## src/rtl/collect_shared_bv_pkg.sv

```systemverilog
// Shared types and constants for the half-to-full shared-bitvector collector.
// Optional macro COLLECT_SHARED_CLEAR_EN is consumed by the files that import this package.
package collect_shared_bv_pkg;

    localparam int DEF_NUM_SHARES = 2;
    localparam int DEF_HALF_WIDTH = 15;
    localparam int DEF_BIT_WIDTH  = 2 * DEF_HALF_WIDTH;

    typedef logic [DEF_NUM_SHARES-1:0][DEF_HALF_WIDTH-1:0] shared_half_t;
    typedef logic [DEF_NUM_SHARES-1:0][DEF_BIT_WIDTH-1:0]  shared_full_t;

    // LO: waiting for a low half; HI: low half held, next half completes the word
    typedef enum logic {
        ST_LO = 1'b0,
        ST_HI = 1'b1
    } state_t;

endpackage

```

## src/rtl/collect_shared_bv_reg.sv

```systemverilog
// Enable/clear register for a shared vector; load wins over clear.
// Used for both the low-half holding register and the output register.
module shared_bv_reg #(
    parameter int NUM_SHARES = 2,
    parameter int WIDTH      = 15
) (
    input  logic                                clk,
    input  logic                                rst,
    input  logic                                en,
    input  logic                                clr,
    input  logic [NUM_SHARES-1:0][WIDTH-1:0]    d,
    output logic [NUM_SHARES-1:0][WIDTH-1:0]    q
);

    always_ff @(posedge clk or posedge rst) begin
        if (rst)
            q <= '0;
        else if (en)
            q <= d;
        else if (clr)
            q <= '0;
    end

endmodule

```

## src/rtl/collect_shared_bv.sv

```systemverilog
// Collects low then high half-width shared words into one full-width shared word.
// Define COLLECT_SHARED_CLEAR_EN to zero consumed share data and mask out_a when idle.
module collect_shared_bv
    import collect_shared_bv_pkg::*;
#(
    parameter int NUM_SHARES = DEF_NUM_SHARES,
    parameter int HALF_WIDTH = DEF_HALF_WIDTH
) (
    input  logic                                    in_clock,
    input  logic                                    in_reset,
    input  logic                                    in_valid,
    output logic                                    out_ready,
    input  logic [NUM_SHARES-1:0][HALF_WIDTH-1:0]   in_half,
    output logic                                    out_expect_hi,
    output logic                                    out_valid,
    input  logic                                    in_ready,
    output logic [NUM_SHARES-1:0][2*HALF_WIDTH-1:0] out_a
);

    localparam int BIT_WIDTH = 2 * HALF_WIDTH;

    state_t state;
    logic   out_full;
    logic   up_xfer, lo_xfer, hi_xfer, down_xfer;
    logic   lo_clr, out_clr;

    logic [NUM_SHARES-1:0][HALF_WIDTH-1:0] lo_q;
    logic [NUM_SHARES-1:0][BIT_WIDTH-1:0]  full_d, out_q;

    // A full output slot may drain and refill on the same edge
    assign out_ready     = (state == ST_LO) || !out_full || in_ready;
    assign out_expect_hi = (state == ST_HI);
    assign out_valid     = out_full;

    assign up_xfer   = in_valid && out_ready;
    assign lo_xfer   = up_xfer && (state == ST_LO);
    assign hi_xfer   = up_xfer && (state == ST_HI);
    assign down_xfer = out_full && in_ready;

    always_ff @(posedge in_clock or posedge in_reset) begin
        if (in_reset) begin
            state    <= ST_LO;
            out_full <= 1'b0;
        end else begin
            if (lo_xfer)
                state <= ST_HI;
            else if (hi_xfer)
                state <= ST_LO;
            if (hi_xfer)
                out_full <= 1'b1;
            else if (down_xfer)
                out_full <= 1'b0;
        end
    end

    // Each share is assembled only from its own halves
    for (genvar i = 0; i < NUM_SHARES; i++) begin : g_join
        assign full_d[i] = {in_half[i], lo_q[i]};
    end

`ifdef COLLECT_SHARED_CLEAR_EN
    assign lo_clr  = hi_xfer;
    assign out_clr = down_xfer && !hi_xfer;
    assign out_a   = out_full ? out_q : '0;
`else
    assign lo_clr  = 1'b0;
    assign out_clr = 1'b0;
    assign out_a   = out_q;
`endif

    shared_bv_reg #(.NUM_SHARES(NUM_SHARES), .WIDTH(HALF_WIDTH)) u_lo_reg (
        .clk (in_clock),
        .rst (in_reset),
        .en  (lo_xfer),
        .clr (lo_clr),
        .d   (in_half),
        .q   (lo_q)
    );

    shared_bv_reg #(.NUM_SHARES(NUM_SHARES), .WIDTH(BIT_WIDTH)) u_out_reg (
        .clk (in_clock),
        .rst (in_reset),
        .en  (hi_xfer),
        .clr (out_clr),
        .d   (full_d),
        .q   (out_q)
    );

endmodule

```

## config.mk

```make
export PLATFORM = asap7
export DESIGN_NAME = collect_shared_bv
export DESIGN_NICKNAME = d
export VERILOG_FILES = /design/src/rtl/collect_shared_bv_pkg.sv /design/src/rtl/collect_shared_bv_reg.sv /design/src/rtl/collect_shared_bv.sv
export SDC_FILE = /design/constraint.sdc
export NUM_CORES = 1
export LEC_CHECK = 0
export BUFFER_PORTS_ARGS = -buffer_cell BUFx2_ASAP7_75t_R
export CELL_PAD_IN_SITES_DETAIL_PLACEMENT = 1
export CELL_PAD_IN_SITES_GLOBAL_PLACEMENT = 1
export CORE_MARGIN = 1
export CORE_UTILIZATION = 50
export CORNER = WC
export DETAILED_ROUTE_END_ITERATION = 10
export PLACE_DENSITY = 0.9
export SYNTH_ARGS = -nofsm -noshare
export SYNTH_HDL_FRONTEND = slang
export SYNTH_HIERARCHICAL = 1
export SYNTH_MINIMUM_KEEP_SIZE = 0
export SYNTH_SLANG_ARGS = --single-unit
```

## constraint.sdc

```tcl
# times in ps, capacitances in fF
create_clock -name in_clock -period 874 [get_ports in_clock]
set_input_delay 218.5 -clock in_clock [delete_from_list [all_inputs] [get_ports in_clock]]
set_output_delay 218.5 -clock in_clock [all_outputs]
set_load 1 [all_outputs]
```

==> flow_summary.ini, run 1 <==
[yosys]
synth.cell_area_um2 = 68.37
synth.ff_latch_count = 92
post-synth-top-area-fraction = 0.5101
synth_commonest_cells = INVx1_ASAP7_75t_R (95), DFFASRHQNx1_ASAP7_75t_R (92), NOR3x1_ASAP7_75t_R (88)
yosys_most_used_dff = DFFASRHQNx1_ASAP7_75t_R
async_set_or_reset_flop_fraction_in_the_synthesized_netlist = 1.000
syn_area_per_cell_um2 = 0.1667
share_of_synthesized_area_occupied_by_flip_flops_and_latches = 0.5101
synthesized_netlist_cell_count = 410
synth_area_leader_cell = DFFASRHQNx1_ASAP7_75t_R
post_synth_main_area_contributors = DFFASRHQNx1_ASAP7_75t_R (51%), NOR3x1_ASAP7_75t_R (21%), AO21x2_ASAP7_75t_R (10%), INVx1_ASAP7_75t_R (6.1%), BUFx12f_ASAP7_75t_R (4.2%)
synthesis.yosys.warnings = 34
netlist-cell-type-count = 19
post-synth-top-count-cell = INVx1_ASAP7_75t_R

[global_routing]
grt_pass1_vias = 4185
grt_util_all_layers = 0.08530
global_route_wire_length_before_repair_um = 2085
overflow = 0
pin_count_of_the_biggest_net_entering_global_routing = 61

[setup_path]
ff2ff_setup_slack_ps = 343
critPathArrivalTime_ps = 326
critPathMaxFanout = 3
setup.worst_path.end_class = primary output
worstSetupEndpoint = out_ready
required_ps = 656
timing.rr.start = out_expect_hi
worstRegToRegCells = 5
rr_endpoint = u_out_reg/q[51]
critPathMostFrequentCell = BUFx2_ASAP7_75t_R
crit_path_cell_count = 3
worstPathCellList = BUFx2 -> OR3x1 -> BUFx2
cp.buffers_inverters = 2
critPathLaunch = in_ready
critical-path-max-stage-delay_ps = 45
worst-setup-path-type = input port to primary output
critPathTopFamily = buffers and inverters
slowest_stage = OR3x1_ASAP7_75t_R
launching_element_type_of_the_critical_path = input port

[place]
placement.setup.worst_slack_ps = 259.5
gpl.final_weighted_congestion = 0.5355
dp.final_hpwl_um = 910.4
io_buffer_count = 96

[final_layout]
nNetsFinal = 613
footprint_of_the_multi_input_gates_um2 = 23.82
fraction_of_final_layout_cells_with_drive_strength_greater_than_1 = 0.3288
insertedDiodeCount = 0
areaGrowthSynthToFinish_pct = 15.61
fillerInstances = 957
ff_latch_area_um2 = 34.88

[floorplanning]
core_um2 = 135.4
fp.dieW_um = 13.69
die_h_um = 13.69
placement_rows = 43
fp.dieArea_um2 = 187.5
pin_count = 97
initial_core_util = 0.5048

[routing]
routed-wl-m4_um = 101
viasPerCell = 6.121
wl_m3_um = 636
count_of_unresolved_drc_violations_after_routing = 0
routed-via-count = 4101
drt.antenna.violating_nets = 0
drt-m2-wl_um = 494
drt_iter0_markers = 79
top_layer_used = M5
totalWireLength_um = 1274
dr.pass1.iters = 4
wl_per_cell_um = 1.901

[timing]
final.period_utilization = 0.6225
maxClockFrequency_mhz = 1838
final-max-slew-violation-count = 0
final_min_period_ps = 544.1
setup_viol_count_final = 0
setup_slack_ps = 329.9
fin_setup_tns_ps = 0
hold_viol_final = 0
timing.max_slew.rel_slack = 0.1498
worst_slew_pin_slew_ps = 272.1
final.setup_skew_ps = 6.156
rsz0062_at_grt = no

[cts]
tritoncts = done
ctsRootBufferMaster = BUFx4_ASAP7_75t_R
cts-resized-gates = 0
cts_sinks = 92
number_of_buffers_inserted_during_clock_tree_synthesis = 9
cts-htree-levels = 3
post-cts-setup-buffer-count = 0
cts-hold-fix-buffers = 0
clockBufferDepth = 2
worstSkewPairLatency_ps = 94
worst_setup_hold_path_clk_slew_ps = 40

[hold_path]
worstHoldPathType = flip-flop to flip-flop
min-delay-start = out_valid

[flow_run]
drv.max_cap_violation_count = 0

[outcome]
status = finished clean

[pwr]
power-per-cell-area_mw_per_mm2 = 2604
ir_drop_mv = 1.074
static-leakage-power_nw = 764.7
stage by stage:
stage | hold slack [ps] | util | power [mW] | std cells | instance area, um^2
after floorplan | 87.11 | - | 0.1400 | 500 | 72.30
after global placement | 91.07 | 0.5699 | 0.1457 | 654 | 77.17
after detailed placement | 95.93 | 0.5699 | 0.1474 | 654 | 77.17
after CTS | 97.32 | 0.5837 | 0.2068 | 670 | 79.04
after global routing | 100.1 | 0.5837 | 0.2138 | 670 | 79.04
final | 98.10 | 0.5837 | 0.2058 | 670 | 79.04
how the worst min path moves through the flow:
| stage | end | cells past startpoint |
|---|---|---|
| 2_1_floorplan | out_valid | 1 |
| 3_3_place_gp | out_valid | 1 |
| 3_5_place_dp | out_valid | 1 |
| 4_1_cts | out_valid | 1 |
| 5_1_grt | out_valid | 1 |
| 6_report | out_valid | 1 |
logic make-up (layout without fill, tap and decap cells):
group,after synthesis,in the layout,synth area share
buffers and inverters,129,213,0.1388
AOI/OAI and AO/OA,93,93,0.1369
DFF,92,92,0.5101
and+or+nand+nor,92,92,0.2116
other,4,94,0.002559
cell usage in the layout, fill, tap and decap left out, drive strengths merged:
cell and n:
NOR3 88, OAI22 1, AND2 1, OA211 1, BUF 117, AO22 2, TIEHI 92, NOR2 2
OR3 1, AO21 88, INV 96, AOI21 1, TIELO 2, DFFASRHQN 92
routing by layer:
layer | vias up | track usage
M6 | 0 | 0
M1 | 1530 | -
M2 | 2288 | 0.1918
M5 | 0 | 0.03128
M7 | - | 0
M4 | 49 | 0.02539
M3 | 234 | 0.1708
registers in the layout, summed over array words and instances (netlist names):
signal / cells
out_valid: 1
out_expect_hi: 1
u_lo_reg/q: 30
u_out_reg/q: 60
where the power goes:
group	internal (mW)	switching, mW	total (mW)
clock	0.0298	0.0306	0.0604
sequential	0.0813	0.0100	0.0915
combinational	0.0231	0.0302	0.0539
layout make-up:
class,count,area share
repair buffers,101,0.09592
clock buffers,16,0.02361
tie cells,94,0.05202
inverters,96,0.05405
well taps,86,0.03173
flip-flops and latches,92,0.4412
multi-input cells,185,0.3014
worst reg2reg max path: stages, from the launching register on:
cell                     delay [ps]
DFFASRHQNx1_ASAP7_75t_R         133
INVx3_ASAP7_75t_R                22
OA211x2_ASAP7_75t_R             146
BUFx6f_ASAP7_75t_R              112
NOR3x1_ASAP7_75t_R               66
AO21x2_ASAP7_75t_R               46
Power figures use the tool's default switching activity.
==> run 2: changes to the inputs <==
--- a/config.mk
+++ b/config.mk
@@ -5,14 +5,15 @@
 export SDC_FILE = /design/constraint.sdc
 export NUM_CORES = 1
 export LEC_CHECK = 0
+export ABC_AREA = 1
 export BUFFER_PORTS_ARGS = -buffer_cell BUFx2_ASAP7_75t_R
 export CELL_PAD_IN_SITES_DETAIL_PLACEMENT = 1
 export CELL_PAD_IN_SITES_GLOBAL_PLACEMENT = 1
 export CORE_MARGIN = 1
-export CORE_UTILIZATION = 50
+export CORE_UTILIZATION = 40
 export CORNER = WC
 export DETAILED_ROUTE_END_ITERATION = 10
-export PLACE_DENSITY = 0.9
+export PLACE_DENSITY = 0.8
 export SYNTH_ARGS = -nofsm -noshare
 export SYNTH_HDL_FRONTEND = slang
 export SYNTH_HIERARCHICAL = 1
==> constraint.sdc (replaced) <==
# times in ps, capacitances in fF
create_clock -name in_clock -period 490 [get_ports in_clock]
set_input_delay 122.5 -clock in_clock [delete_from_list [all_inputs] [get_ports in_clock]]
set_output_delay 122.5 -clock in_clock [all_outputs]
set_load 1 [all_outputs]
==> run 2 against run 1 <==
Against the previous run: count of clock-buffer cells in the layout unchanged; highest routed layer unchanged; critical endpoint unchanged; cell count increased by 2.5%; sequential share of layout area increased by 2.1 points; cell area decreased by 4.6%; flip-flop and latch count unchanged; via count decreased by 7.0%; worst hold slack got worse by 60 ps; critical path depth unchanged; setup slack got worse by 260 ps; first-iteration DRC count decreased by 42%.
==> flow_summary.ini, run 2 <==
[outcome]
status = finished clean

[yosys]
synth.ff_latch_count = 92
yosys_most_used_dff = DFFASRHQNx1_ASAP7_75t_R
share_of_synthesized_area_occupied_by_flip_flops_and_latches = 0.5706
post-synth-top-area-fraction = 0.5706
syn_area_per_cell_um2 = 0.1505
synthesis.yosys.warnings = 34
netlist-cell-type-count = 17
post-synth-top-count-cell = INVx1_ASAP7_75t_R
synthesized_netlist_cell_count = 406
post_synth_main_area_contributors = DFFASRHQNx1_ASAP7_75t_R (57%), OAI21x1_ASAP7_75t_R (17%), NAND2x1_ASAP7_75t_R (13%), INVx1_ASAP7_75t_R (6.9%), BUFx6f_ASAP7_75t_R (1.7%)
synth.cell_area_um2 = 61.12
async_set_or_reset_flop_fraction_in_the_synthesized_netlist = 1.000
synth_area_leader_cell = DFFASRHQNx1_ASAP7_75t_R
synth_commonest_cells = INVx1_ASAP7_75t_R (97), DFFASRHQNx1_ASAP7_75t_R (92), NAND2x1_ASAP7_75t_R (91), OAI21x1_ASAP7_75t_R (91), BUFx6f_ASAP7_75t_R (7)

[floorplanning]
core_um2 = 149.6
die_h_um = 14.36
fp.dieArea_um2 = 206.2
pin_count = 97
initial_core_util = 0.4086
placement_rows = 45
fp.dieW_um = 14.36

[setup_path]
timing.rr.start = out_expect_hi
critical-path-max-stage-delay_ps = 134
critPathMaxFanout = 4
launching_element_type_of_the_critical_path = flip-flop
rr_endpoint = u_out_reg/q[28]
worstPathCellList = INVx5 -> NAND2x1 -> BUFx2
critPathArrivalTime_ps = 300
setup.worst_path.end_class = primary output
worstRegToRegCells = 5
critPathTopFamily = flip-flops
required_ps = 368
worst-setup-path-type = flip-flop to primary output
ff2ff_setup_slack_ps = 90
slowest_stage = DFFASRHQNx1_ASAP7_75t_R
cp.buffers_inverters = 2

[final_layout]
most-common-layout-cells = BUFx2_ASAP7_75t_R (101), INVx1_ASAP7_75t_R (95), DFFASRHQNx1_ASAP7_75t_R (92), TIEHIx1_ASAP7_75t_R (92)
areaGrowthSynthToFinish_pct = 23.35
most_flops_register = u_out_reg/q
reg_top3 = u_out_reg/q: 60 flops, u_lo_reg/q: 30 flops
nNetsFinal = 626
flip_flop_count_of_the_largest_register_all_copies_and_words_added = 60
fraction_of_final_layout_cells_with_drive_strength_greater_than_1 = 0.2194
fillerInstances = 1057
finalCoreUtilization = 0.5040
most_common_library_cell_in_the_layout_ignoring_fill_and_taps = BUFx2_ASAP7_75t_R
layout.cell_area.non_filler_um2 = 75.39
insertedDiodeCount = 0

[routing]
viasPerCell = 5.549
totalWireLength_um = 1142
wl_per_cell_um = 1.662
drt.antenna.violating_nets = 0
dr.pass1.iters = 3
routed-via-count = 3812
drt_iter0_markers = 46
count_of_unresolved_drc_violations_after_routing = 0

[global_routing]
pin_count_of_the_biggest_net_entering_global_routing = 61
grt_pass1_vias = 4007
grt_util_all_layers = 0.07204
overflow = 0
global_route_wire_length_before_repair_um = 1927

[cts]
clockBufferDepth = 2
number_of_buffers_inserted_during_clock_tree_synthesis = 9
cts_sinks = 92
tritoncts = done
ctsRootBufferMaster = BUFx4_ASAP7_75t_R
worstSkewPairLatency_ps = 93
cts-hold-fix-buffers = 0
worst_setup_hold_path_clk_slew_ps = 37
cts-htree-levels = 3
post-cts-setup-buffer-count = 0
cts-resized-gates = 0

[timing]
final.setup_skew_ps = 6.110
setup_viol_count_final = 0
timing.max_slew.rel_slack = 0.2263
worst_slew_pin_slew_ps = 247.6
hold_viol_final = 0
final_min_period_ps = 422.7
final-max-slew-violation-count = 0
fin_setup_tns_ps = 0
rsz0062_at_grt = no
maxClockFrequency_mhz = 2366
finalHoldWorstSlack_ps = 38.50
final.period_utilization = 0.8627

[place]
gpl.final_weighted_congestion = 0.5160
placedInstanceArea_um2 = 73.53
dp.final_hpwl_um = 891.2
io_buffer_count = 96

[pwr]
power-per-cell-area_mw_per_mm2 = 4729
static-leakage-power_nw = 726.2
ir_drop_mv = 1.276
fin_total_pwr_uw = 356.6

[hold_path]
worstHoldPathType = input port to async pin

[flow_run]
drv.max_cap_violation_count = 0
-- run 2: cell count changes after synthesis, moves of 11 or more --
| cell | previous run | this run |
|---|---|---|
| BUFx12f_ASAP7_75t_R | 11 | 0 |
| AO21x2_ASAP7_75t_R | 68 | 0 |
| OAI21x1_ASAP7_75t_R | 0 | 91 |
| AO21x1_ASAP7_75t_R | 20 | 0 |
| NOR3x1_ASAP7_75t_R | 88 | 0 |
| NAND2x1_ASAP7_75t_R | 0 | 91 |
-- run 2: worst max path at each step --
stage | from | to | slack [ps] | cells past startpoint
floorplan | in_reset | u_out_reg/q[0] | 98 | 1
global route | out_expect_hi | out_ready | 51 | 3
CTS | out_expect_hi | out_ready | 62 | 3
detailed placement | in_valid | u_out_reg/q[28] | 61 | 7
global placement | in_valid | u_out_reg/q[30] | 69 | 7
finish | out_expect_hi | out_ready | 67 | 3
-- run 2: layout make-up --
class	count	area, um^2	area share
clock buffer	16	1.866	0.02475
inverter	101	4.564	0.06053
multi-input combinational	190	19.48	0.2584
sequential	92	34.88	0.4626
tap	90	2.624	0.03481
tie	94	4.112	0.05453
timing repair buffer	104	7.873	0.1044
-- run 2: cell families after synthesis --
kind of cell | count (synthesis) | synth area share
buffers and inverters | 120 | 0.1078
other | 4 | 0.002863
DFF | 92 | 0.5706
AOI/OAI and AO/OA | 92 | 0.1756
and+or+nand+nor | 98 | 0.1431
-- run 2: per-layer routing --
layer,routed length [um],up-vias,global-route usage,share of wire
M7,0,-,0,0
M1,-,1467,-,-
M2,439,2134,0.1545,0.38
M4,78,56,0.02265,0.068
M6,0,0,0,0
M3,583,155,0.1481,0.51
M5,41,0,0.02678,0.036
-- run 2: per-stage QoR --
step / std cells / setup WS (ps)
after detailed placement: 671 / 61.19
after global placement: 671 / 69.50
after global routing: 687 / 50.86
after floorplan: 496 / 97.55
final: 687 / 67.26
after CTS: 687 / 61.73
-- run 2: where the power goes --
part / switching [mW] / total (mW) / internal, mW
Combinational: 0.0545 / 0.0885 / 0.0334
Clock: 0.0536 / 0.107 / 0.0532
Sequential: 0.0164 / 0.161 / 0.145
Total: 0.124 / 0.357 / 0.231
